`src/rtl/cp_pkg.sv`:
```
// Shared types for the instruction prefetch buffer: the fetch FSM states,
// the FIFO entry layout and the instruction word size in bytes.
package cp_pkg;

    localparam int unsigned INSTR_BYTES = 4;

    typedef enum logic {
        BOOT = 1'b0,
        RUN  = 1'b1
    } fetch_state_e;

    typedef struct packed {
        logic [31:0] instr;
        logic [31:0] pc;
    } fifo_entry_t;

endpackage

```
`src/rtl/cp_prefetch_buffer_fifo.sv`:
```
// In-order instruction FIFO with same-cycle push/pop (also when full) and a
// flush that empties it in one edge. The head reads as zero while empty.
module cp_fetch_fifo
    import cp_pkg::*;
#(
    parameter int unsigned DEPTH = 4
) (
    input  logic                   clk_i,
    input  logic                   rst_ni,
    input  logic                   flush_i,
    input  logic                   push_i,
    input  fifo_entry_t            push_data_i,
    input  logic                   pop_i,
    output fifo_entry_t            head_o,
    output logic                   full_o,
    output logic                   empty_o,
    output logic [$clog2(DEPTH):0] count_o
);

    localparam int unsigned PTR_W = $clog2(DEPTH);
    localparam int unsigned CNT_W = PTR_W + 1;

    fifo_entry_t      mem_q [DEPTH];
    logic [PTR_W-1:0] wr_ptr_q;
    logic [PTR_W-1:0] rd_ptr_q;
    logic [CNT_W-1:0] count_q;
    logic             do_push;
    logic             do_pop;

    assign full_o  = (count_q == CNT_W'(DEPTH));
    assign empty_o = (count_q == '0);
    assign count_o = count_q;

    // A pop frees the head slot in the same edge, so a push into a full FIFO is fine.
    assign do_pop  = pop_i && !empty_o;
    assign do_push = push_i && (!full_o || do_pop);

    // NOTE: the storage array has no reset; only pointers and count are reset,
    // and the head is forced to zero while empty so stale words never leak out.
    always_ff @(posedge clk_i) begin
        if (do_push && !flush_i) begin
            mem_q[wr_ptr_q] <= push_data_i;
        end
    end

    // NOTE: sequential state uses non-blocking assignments only, so every
    // register samples the pre-edge values regardless of statement order.
    always_ff @(posedge clk_i or negedge rst_ni) begin
        if (!rst_ni) begin
            wr_ptr_q <= '0;
            rd_ptr_q <= '0;
            count_q  <= '0;
        end else if (flush_i) begin
            wr_ptr_q <= '0;
            rd_ptr_q <= '0;
            count_q  <= '0;
        end else begin
            if (do_push) begin
                wr_ptr_q <= wr_ptr_q + PTR_W'(1);
            end
            if (do_pop) begin
                rd_ptr_q <= rd_ptr_q + PTR_W'(1);
            end
            count_q <= count_q + CNT_W'(do_push) - CNT_W'(do_pop);
        end
    end

    assign head_o = empty_o ? '0 : mem_q[rd_ptr_q];

endmodule

```
`src/rtl/cp_prefetch_buffer.sv`:
```
// Instruction prefetch unit: issues sequential word fetches ahead of demand,
// buffers the returned words in order and flushes everything on a redirect.
module cp_prefetch_buffer
    import cp_pkg::*;
#(
    parameter int unsigned DEPTH   = 4,
    parameter int unsigned MAX_OUT = 2
) (
    input  logic        clk_i,
    input  logic        rst_ni,
    input  logic [31:0] boot_addr_i,
    input  logic        fetch_en_i,
    input  logic        redirect_i,
    input  logic [31:0] redirect_addr_i,
    output logic        instr_req_o,
    output logic [31:0] instr_raddr_o,
    input  logic        instr_rvalid_i,
    input  logic [31:0] instr_rdata_i,
    output logic        valid_o,
    input  logic        ready_i,
    output logic [31:0] instr_o,
    output logic [31:0] pc_o,
    output logic        busy_o
);

    localparam int unsigned CNT_W = $clog2(DEPTH) + 1;
    localparam int unsigned OUT_W = $clog2(MAX_OUT + 1);

    fetch_state_e     state_q, state_d;
    logic [31:0]      fetch_addr_q;
    logic [31:0]      resp_addr_q;
    logic [OUT_W-1:0] outstanding_q, outstanding_d;
    logic [OUT_W-1:0] discard_q, discard_d;

    logic             issue;
    logic             rvalid_ok;
    logic             drop_word;
    logic             push;
    logic             pop;
    logic [31:0]      redirect_addr;
    logic [31:0]      boot_addr;

    fifo_entry_t      push_entry;
    fifo_entry_t      head;
    logic             fifo_full;
    logic             fifo_empty;
    logic [CNT_W-1:0] fifo_count;

    assign redirect_addr = redirect_addr_i & ~32'h3;
    assign boot_addr     = boot_addr_i & ~32'h3;

    // A response with nothing outstanding is a protocol error and is ignored.
    assign rvalid_ok  = instr_rvalid_i && (outstanding_q != '0);
    assign drop_word  = rvalid_ok && (discard_q != '0);
    assign push       = rvalid_ok && !drop_word && !redirect_i;
    assign pop        = !fifo_empty && ready_i && !redirect_i;
    assign push_entry = '{instr: instr_rdata_i, pc: resp_addr_q};

    always_ff @(posedge clk_i or negedge rst_ni) begin
        if (!rst_ni) begin
            state_q       <= BOOT;
            outstanding_q <= '0;
            discard_q     <= '0;
        end else begin
            state_q       <= state_d;
            outstanding_q <= outstanding_d;
            discard_q     <= discard_d;
        end
    end

    // NOTE: every signal driven here gets a default first, so no path can
    // leave one unassigned and infer a latch.
    always_comb begin
        state_d       = state_q;
        issue         = 1'b0;
        outstanding_d = outstanding_q;
        discard_d     = discard_q;

        case (state_q)
            BOOT: state_d = RUN;
            RUN:  state_d = RUN;
        endcase

        // Admission reserves a FIFO slot for every in-flight response.
        if (state_q == RUN && fetch_en_i && !redirect_i
            && (32'(outstanding_q) < MAX_OUT)
            && ((32'(fifo_count) + 32'(outstanding_q)) < DEPTH)) begin
            issue = 1'b1;
        end

        outstanding_d = outstanding_q + OUT_W'(issue) - OUT_W'(rvalid_ok);

        if (redirect_i) begin
            discard_d = outstanding_d;
        end else if (drop_word) begin
            discard_d = discard_q - OUT_W'(1);
        end
    end

    // A redirect wins over the boot address and over normal advancing.
    always_ff @(posedge clk_i or negedge rst_ni) begin
        if (!rst_ni) begin
            fetch_addr_q <= '0;
            resp_addr_q  <= '0;
        end else if (redirect_i) begin
            fetch_addr_q <= redirect_addr;
            resp_addr_q  <= redirect_addr;
        end else if (state_q == BOOT) begin
            fetch_addr_q <= boot_addr;
            resp_addr_q  <= boot_addr;
        end else begin
            if (issue) begin
                fetch_addr_q <= fetch_addr_q + 32'(INSTR_BYTES);
            end
            if (push) begin
                resp_addr_q <= resp_addr_q + 32'(INSTR_BYTES);
            end
        end
    end

    cp_fetch_fifo #(
        .DEPTH (DEPTH)
    ) u_fifo (
        .clk_i       (clk_i),
        .rst_ni      (rst_ni),
        .flush_i     (redirect_i),
        .push_i      (push),
        .push_data_i (push_entry),
        .pop_i       (pop),
        .head_o      (head),
        .full_o      (fifo_full),
        .empty_o     (fifo_empty),
        .count_o     (fifo_count)
    );

    assign instr_req_o   = issue;
    assign instr_raddr_o = fetch_addr_q;
    assign valid_o       = !fifo_empty;
    assign instr_o       = head.instr;
    assign pc_o          = head.pc;
    assign busy_o        = (outstanding_q != '0) || !fifo_empty;

    assert property (@(posedge clk_i) disable iff (!rst_ni)
        !(instr_rvalid_i && outstanding_q == '0))
        else $warning("cp_prefetch_buffer: rvalid with no request outstanding, ignored");

    assert property (@(posedge clk_i) disable iff (!rst_ni)
        !(push && fifo_full && !pop))
        else $error("cp_prefetch_buffer: push into full FIFO without a slot");

endmodule

```
`config.mk`:
```
export PLATFORM = ihp-sg13g2
export DESIGN_NAME = cp_prefetch_buffer
export DESIGN_NICKNAME = d
export VERILOG_FILES = /design/src/rtl/cp_pkg.sv /design/src/rtl/cp_prefetch_buffer_fifo.sv /design/src/rtl/cp_prefetch_buffer.sv
export SDC_FILE = /design/constraint.sdc
export NUM_CORES = 1
export LEC_CHECK = 0
export CAP_MARGIN = 20
export CORE_MARGIN = 20
export CORE_UTILIZATION = 45
export DETAILED_ROUTE_END_ITERATION = 10
export DONT_BUFFER_PORTS = 1
export PLACE_DENSITY = 0.65
export SYNTH_ARGS = -nofsm -noshare
export SYNTH_HDL_FRONTEND = slang
export SYNTH_SLANG_ARGS = --single-unit
```
`constraint.sdc`:
```
create_clock -name clk_i -period 1.7 [get_ports clk_i]
set_input_delay 0.255 -clock clk_i [delete_from_list [all_inputs] [get_ports clk_i]]
set_output_delay 0.255 -clock clk_i [all_outputs]
set_load 0.02 [all_outputs]
```
# Word-level counts from Yosys, hierarchy flattened
# Memories as Yosys holds them, arrays and structs flattened.
# Index checks and enable logic that the tools add are counted.
# Widths: inputs -> output; s select.
# word_totals
register_bits	76
ram_bits	256
output_inout_bits	99
elab_cells	66
memories	1
# op_classes
addsub	10
n_lt_le_gt_ge	2
n_eq_ne	3
mux	17
n_reduce_logical	25
# mem_list
memory	words	word_bits	rd	rd_clocked_by_memory_dff	write_ports	line	source
u_fifo.mem_q	4	64	1	0	1	cp_prefetch_buffer_fifo.sv:23	fifo_entry_t mem_q [DEPTH];
# op_table
operator	n
$mux 32	6
$add 32x3->32 const B	2
$mux 64	1
$logic_and 1x1->1	13
$mux 2	6
$reduce_bool 2->1	5
$add 2x1->2 const B	2
$add 3x2->4	1
$logic_not 1->1	4
$lt 4x3->1 const B	1
$add 3x1->3	1
$eq 3x3->1 const B	1
$logic_not 3->1	1
$mux 1	3
$mux 3	1
$ne 3x2->1 const B	1
$ne 3x3->1 const B	1
$sub 3x1->3	1
$add 2x1->2	1
$logic_or 1x1->1	2
$lt 2x2->1 const B	1
$sub 2x1->2	1
$sub 2x1->2 const B	1

# Depth between registers and ports, before layout
# Gate-level depths: netlist of run 1.
# depth
depth_word	10
ltp_mapped	9

# Hierarchy
# From an unflattened synthesis of run 1, not the netlist that was laid out.
# hier_totals
cells_unflattened	1270
area_unflattened_um2	30121.0
# by_module_without_submodules
module	instances	cells_each	area_each_um2
cp_fetch_fifo	1	750	22607.4
cp_prefetch_buffer	1	520	7513.6

# Worst setup path after synthesis of run 1
# Ideal clock, no wire load.
# synth_timing
path_kind	register to output
start	register u_fifo.rd_ptr_q[0]
end	output instr_o[0]
arrival_time_ps	1181
slack_ps	264
stages_incl_launch_ff	5
path_buffers	2
path_cell_list	dfrbpq_1 -> buf_1 -> buf_1 -> mux4_1 -> and2_1
# synth_between
elab_chain_len	2
# synth_rtl
item	line	source
from (decl)	cp_prefetch_buffer_fifo.sv:25	logic [PTR_W-1:0] rd_ptr_q;
from (signal assigned)	cp_prefetch_buffer_fifo.sv:62	rd_ptr_q <= rd_ptr_q + PTR_W'(1);
$mem_v2 4x64	--	
$mux 64	cp_prefetch_buffer_fifo.sv:68	assign head_o = empty_o ? '0 : mem_q[rd_ptr_q];
to (decl)	cp_prefetch_buffer.sv:21	output logic [31:0] instr_o,
# Every way passes these cells.

# Worst setup path in the final report of run 1
# layout_timing
start	register u_fifo.count_q[2] (netlist: u_fifo.count_o[2])
end	memory u_fifo.mem_q[3][36] in the netlist's numbering
# layout_between
elab_chain_len	10
elab_cells_between_ends	12
cone_classes	eq/ne (1); mux (2); reduce/logical (9)
# layout_rtl
item	line	source
from (decl)	cp_prefetch_buffer_fifo.sv:26	logic [CNT_W-1:0] count_q;
from (signal assigned)	cp_prefetch_buffer_fifo.sv:64	count_q <= count_q + CNT_W'(do_push) - CNT_W'(do_pop);
$logic_not 3->1	cp_prefetch_buffer_fifo.sv:31	assign empty_o = (count_q == '0);
$logic_not 1->1	cp_prefetch_buffer_fifo.sv:35, cp_prefetch_buffer.sv:56	
$logic_and 1x1->1 (2 in a row)	cp_prefetch_buffer.sv:56	assign pop = !fifo_empty && ready_i && !redirect_i;
$logic_and 1x1->1	cp_prefetch_buffer_fifo.sv:35	assign do_pop = pop_i && !empty_o;
$logic_or 1x1->1 (*)	cp_prefetch_buffer_fifo.sv:36	assign do_push = push_i && (!full_o || do_pop);
$logic_and 1x1->1 (*)	cp_prefetch_buffer_fifo.sv:36	
$logic_and 1x1->1 (*)	cp_prefetch_buffer_fifo.sv:41	if (do_push && !flush_i) begin
$mux 1 (*)	cp_prefetch_buffer_fifo.sv:41	
$mux 1 (not written as such) (*)	cp_prefetch_buffer_fifo.sv:42	mem_q[wr_ptr_q] <= push_data_i;
to (decl)	cp_prefetch_buffer_fifo.sv:23	
# Mark *: on every way between the ends. The rest lies on a longest branch, timed or not.

==> results of run 1 <==
-- area by class of cell --
| type | count | area share |
|---|---|---|
| timing repair buffer | 165 | 0.0468 |
| tie | 253 | 0.0556 |
| inverter | 31 | 0.00511 |
| clock buffer | 49 | 0.0613 |
| sequential | 320 | 0.474 |
| multi-input combinational | 818 | 0.357 |
-- sequential cells by signal, summed over array words and instances, names as in the netlist --
name and count:
u_fifo.count_o 3, instr_raddr_o 30, u_fifo.rd_ptr_q 2, u_fifo.mem_q 248
state_q 1, resp_addr_q 30, u_fifo.wr_ptr_q 2, outstanding_q 2
discard_q 2
-- metal layers --
metal,up-vias,wire (um),track usage,part of all wire
Metal5,-,13,0,0.00024
Metal4,2,559,0.000399,0.010
Metal3,136,26500,0.143,0.49
Metal2,4834,27000,0.186,0.50
Metal1,5444,-,-,-
-- critical path, cell delays in order (launching register included) --
cell and delay (ns):
dfrbpq_1 0.23, inv_1 0.10, nor4_1 0.22, buf_1 0.16
nor3_2 0.06, nand2_1 0.09, buf_8 0.12, buf_1 0.24
mux2_1 0.22
-- cells in the final DEF, fill, tap and decap left out --
cell and n:
dfrbpq_2 1, and2_1 71, buf_1 104, nor2b_1 9, xnor2_1 7, nand2b_1 14, buf_4 12, nor4_1 9
nand4_1 16, dfrbpq_1 319, tiehi 249, mux2_1 252, a221oi_1 11, tielo 4, mux4_1 62, nand2_1 69
nand3b_1 3, nor2_1 26, xor2_1 1, o21ai_1 67, buf_16 40, dlygate4sd3_1 2, nand3_1 34, nor2_2 2
or4_1 3, a22oi_1 42, and2_2 1, a21o_1 15, buf_2 36, buf_8 20, inv_1 31, a21oi_1 56
or3_1 8, nor3_1 16, or2_1 5, and3_1 6, nor4_2 2, and4_1 10, nor3_2 1
-- final timing paths --
kind,to,slack [ns],cells past startpoint
min in group asynchronous,instr_raddr_o[9]$_DFFE_PN0P_,0.04,0
worst min register to register,u_fifo.mem_q[1][22]$_DFFE_PP_,0.31,1
worst max-delay path,u_fifo.mem_q[3][36]$_DFFE_PP_,0.12,8
worst max register to register,u_fifo.mem_q[3][36]$_DFFE_PP_,0.12,8
worst min-delay path,discard_q[1]$_DFFE_PN0P_,0.03,1
max in group asynchronous,resp_addr_q[30]$_DFFE_PN0P_,1.59,0
-- logic make-up (layout without fill, tap and decap cells) --
| group | Yosys count | count (layout) | synth area share |
|---|---|---|---|
| and+or+nand+nor | 305 | 305 | 0.0967 |
| buffers and inverters | 167 | 245 | 0.0528 |
| DFF | 320 | 320 | 0.541 |
| xor gates and xnor gates | 8 | 8 | 0.00400 |
| other | 2 | 253 | 0.000501 |
| AOI/OAI and AO/OA | 191 | 191 | 0.0663 |
| muxes | 314 | 314 | 0.239 |
-- power by group --
part | total, mW | internal, mW | switching, mW
clock network | 5.93 | 3.80 | 2.13
registers | 12.2 | 11.7 | 0.464
logic | 1.99 | 1.21 | 0.781
total | 20.1 | 16.7 | 3.38
-- what timing repair did --
item                                   4_1_cts  5_1_grt
pin swaps                                    0        1
setup endpoints to repair                    8       46
setup buffers                                0        0
endpoints found under the hold margin        8        0
hold buffers                                 2        0
gates resized for setup                      2       15
-- per-stage QoR --
stage	setup TNS (ns)	std cells
finish	0	1636
global placement	0	1585
global route	-0.00480	1636
floorplan	0	1558
detailed placement	0	1585
CTS	0	1636
-- cell usage after synthesis, drive strengths merged --
cell and count:
mux2 252, xnor2 7, inv 31, a21oi 56, buf 136, nor2b 9, mux4 62, o21ai 67
a21o 15, nand2 69, nor3 17, dfrbpq 320, or3 8, nor2 28, nand3b 3, a22oi 42
tielo 1, a221oi 11, or4 3, xor2 1, nand3 34, and4 10, and2 72, nor4 11
tiehi 1, or2 5, nand4 16, nand2b 14, and3 6
==> reports/results.ini, run 1 <==
[clocking]
path_clk_slew_ns = 0.03
clock_latency_ns = 0.32
htree_levels = 3
root_buffer = buf_8
clk_path_buf_depth = 3
clock-sinks = 320
cts_tree = done
cts_made_buffers = 49

[yosys]
ys_seq_area_frac = 0.541
yosys.cell_types.count = 36
synth_top_cell_by_area = dfrbpq_1
netlist_top_cells_area = dfrbpq_1, mux2_1, mux4_1
synthCells = 1307
ys_warn_count = 1
syn_avg_cell_area_sq_um = 22.2
ys_ff_latch = 320
synth_top_area_share = 0.541
syn_area_sq_um = 29000

[global_route]
grt_overflow_total = 0
antenna_found_initial = 0
grt_pass1_vias = 11385
grtUsageTotal = 0.0816
grt_pass1_wl_mm = 82.3
grt_max_degree = 73

[floorplanning]
tapCellCount = 0
die_area_sq_um = 86400
die_w_um = 294
coreArea_sq_um = 63200
io_pins = 201
rows = 66
die_y_um = 294
start_util = 0.459

[power_and_ir_drop]
ir_worst_vdd_v = 0.0149
power_mw = 20.1
p_leak_nw = 2100
p_per_area_nw_per_um2 = 608

[routing]
drtPass1Iterations = 4
postRouteAntennaNets = 0
vias_per_cell = 6.37
drc = 0
vias = 10416
wl_per_cell_um = 33.0
drt_iter0_drc = 447
routed_wirelength_mm = 54.0

[finish]
fin_util = 0.523
multi_input_area_sq_um = 11800
nFillCells = 3314
register_area_sq_um = 15700
area_growth_pct = 13.9
fin_nets = 1740
diodes = 0
final_area_sq_um = 33000
drive_gt1_frac = 0.0703

[worst_setup_path]
timing_worst_setup_path_type = reg2reg
cp-end-kind = flop
path_max_fanout = 8
critPathArrivalTime_ns = 1.78
r2r_start = u_fifo.count_o[2]$_DFF_PN0_
startpoint_type = flop
cp_data_required_time_ns = 1.89
crit_path_start = u_fifo.count_o[2]$_DFF_PN0_

[outcome]
status = finished, final reports clean

[sta]
fin_worst_skew_ns = 0.0132
slew_viol_final = 0
relSlewSlack = 0.825
setup_violations = 0
min_period_ns = 1.58
drv_fanout = 0
setup_ws_ns = 0.115
rsz0062_at_grt = yes
tightest_slew_ns = 0.439
period_share = 0.932
fmax_mhz = 631
final_hold_viol_count = 0
holdWs_ns = 0.0253

[run]
drv_cap = 0

[placement]
place_ws_ns = 0.0529
port_buffers = 0
dp_hpwl_mm = 40.7
gp_congestion = 0.602
dpl_cell_area_sq_um = 30900

[hold_path]
hold_path.class = in2reg
hold_start = redirect_i

(Power assumes the default switching activity.)
==> inputs of run 2 (changes only) <==
Clock period 1.7 ns to 1.8 ns, I/O delays scaled along.
==> run 2 against run 1 <==
  * First-iteration DRC count decreased by 5.8%
  * Design area down 0.15%
  * Non-clock buffer count down 10
  * Via count fell by 0.95%
  * Worst hold slack better by 0.021 ns
  * Global-route usage down 0.063 points
  * Die area is the same
  * Final cell count shrank 0.61%
  * Sequential power fell by 6%
  * Clock power shrank 5.7%
  * Sequential share of layout area is 0.065 points higher
  * Wire length shrank 0.45%
  * Critical path type is now reg2out
  * Largest power group unchanged
==> reports/results.ini, run 2 (synthesized netlist as in run 1, its figures left out) <==
[sta]
period_share = 0.930
slew_viol_final = 0  ; unchanged
setup_ws_ns = 0.126  ; +0.0109 ns
setup_violations = 0  ; unchanged
min_period_ns = 1.67
drv_fanout = 0  ; unchanged
final.setup.tns_ns = 0  ; unchanged
tightest_slew_ns = 0.377  ; -0.0619 ns
final_hold_viol_count = 0  ; unchanged
rsz0062_at_grt = no
relSlewSlack = 0.850  ; +0.0247
fin_worst_skew_ns = 0.00493  ; -0.00822 ns
fmax_mhz = 597

[routing]
wl_per_cell_um = 33.1  ; +0.16%
drc = 0  ; unchanged
postRouteAntennaNets = 0  ; unchanged
drt_iter0_drc = 421  ; -5.8%
vias_per_cell = 6.35  ; -0.34%
drtPass1Iterations = 4  ; unchanged
vias = 10317  ; -0.95%
routed_wirelength_mm = 53.7  ; -0.45%

[finish]
final_cell_mix = dfrbpq_1, mux2_1, tiehi, buf_1, and2_1
final_common_cell = dfrbpq_1
regMostFlops = u_fifo.mem_q
area_growth_pct = 13.8
drive_gt1_frac = 0.0683  ; -0.00203
fin_util = 0.522  ; -0.000775
final_area_sq_um = 33000  ; -0.15%
multi_input_area_sq_um = 11800  ; about the same
largest_reg_flops = 248  ; unchanged
fin_nets = 1730  ; -0.57%
diodes = 0  ; unchanged
nFillCells = 3373  ; +1.8%
register_area_sq_um = 15700  ; about the same

[placement]
place_ws_ns = 0.104  ; +0.0509 ns
gp_congestion = 0.601  ; -0.23%
dpl_cell_area_sq_um = 30900  ; unchanged
port_buffers = 0  ; unchanged
dp_hpwl_mm = 41.1  ; +0.99%

[worst_setup_path]
cp-end-kind = output pin
r2r_cells = 7  ; -1
crit_path_start = u_fifo.rd_ptr_q[0]$_DFFE_PN0P_
critPathArrivalTime_ns = 1.40  ; -0.38 ns
cp_data_required_time_ns = 1.53  ; -0.36 ns
crit_end = pc_o[29]
startpoint_type = flop
timing_worst_setup_path_type = reg2out
r2r-end = resp_addr_q[16]$_DFFE_PN0P_
rrSetupSlack_ns = 0.23  ; +0.11 ns
path_max_fanout = 7  ; -1
r2r_start = resp_addr_q[5]$_DFFE_PN0P_

[run]
drv_cap = 0  ; unchanged

[clocking]
htree_levels = 3  ; unchanged
clock-sinks = 320  ; unchanged
path_clk_slew_ns = 0.03  ; about the same
root_buffer = buf_8
clk_path_buf_depth = 3  ; unchanged
cts_made_buffers = 49  ; unchanged
cts_tree = done
clock_latency_ns = 0.31  ; about the same

[floorplanning]
coreArea_sq_um = 63200  ; unchanged
start_util = 0.459  ; unchanged
io_pins = 201  ; unchanged
rows = 66  ; unchanged
die_w_um = 294  ; unchanged
die_area_sq_um = 86400  ; unchanged
die_y_um = 294  ; unchanged
tapCellCount = 0  ; unchanged

[power_and_ir_drop]
p_per_area_nw_per_um2 = 575  ; -5.5%
p_leak_nw = 2090  ; -0.47%
ir_worst_vdd_v = 0.00902  ; -39%

[global_route]
grt_pass1_wl_mm = 81.8  ; -0.58%
grtUsageTotal = 0.0810  ; -0.000630
grt_overflow_total = 0  ; unchanged
grt_pass1_vias = 11127  ; -2.3%
antenna_found_initial = 0  ; unchanged
grt_max_degree = 73  ; unchanged

[hold_path]
hold_path.class = in2reg
hold_start = instr_rvalid_i

[outcome]
status = finished, final reports clean

-- run 2: timing repair --
| item | CTS | global route |
|---|---|---|
| setup buffers | 0 | 0 |
| hold buffers | 0 | 2 |
| hold endpoints to repair | 0 | 5 |
| endpoints found under the setup margin | 8 | 25 |
| gates resized for setup | 1 | 3 |
| pin swaps | 0 | 1 |
-- run 2: worst min-delay path by stage --
stage,to,slack [ns],cells past startpoint
2_1_floorplan,u_fifo.wr_ptr_q[0]$_DFFE_PN0P_,0.29,2
6_report,outstanding_q[1]$_DFF_PN0_,0.05,1
5_1_grt,outstanding_q[1]$_DFF_PN0_,0.007,1
3_5_place_dp,resp_addr_q[14]$_DFFE_PN0P_,0.31,2
3_3_place_gp,u_fifo.wr_ptr_q[0]$_DFFE_PN0P_,0.30,2
4_1_cts,u_fifo.count_o[0]$_DFF_PN0_,0.004,1
-- run 2: metrics by stage --
stage	hold WS (ns)	cells	power, mW
after global placement	0.300	1573	13.4
after CTS	0.00401	1623	19.1
after floorplan	0.295	1558	13.0
after detailed placement	0.307	1574	13.4
final	0.0466	1626	19.0
after global routing	0.00713	1626	19.6
-- run 2: area by class of cell --
type,count,share of cell area
inverters,31,0.00511
multi-input cells,818,0.357
clock buffers,49,0.0614
flip-flops and latches,320,0.475
repair buffers,155,0.0453
tie cells,253,0.0557
-- run 2: critical path, cell delays in order, from the launching register on --
cell and delay (ns):
dfrbpq_1 0.20, buf_2 0.15, buf_4 0.16, buf_4 0.18, mux4_1 0.26, and2_1 0.13
-- run 2: metal layers --
layer | vias to the layer above | global-route usage | wire (um)
Metal1 | 5415 | - | -
Metal5 | - | 0 | 0
Metal2 | 4766 | 0.189 | 27200
Metal4 | 0 | 0 | 677
Metal3 | 136 | 0.139 | 25900
-- run 2: power by group --
part / total, mW / switching (mW) / internal [mW]
Combinational: 1.84 / 0.705 / 1.14
Sequential: 11.5 / 0.460 / 11.1
Clock: 5.59 / 2.01 / 3.59
Total: 19.0 / 3.17 / 15.8
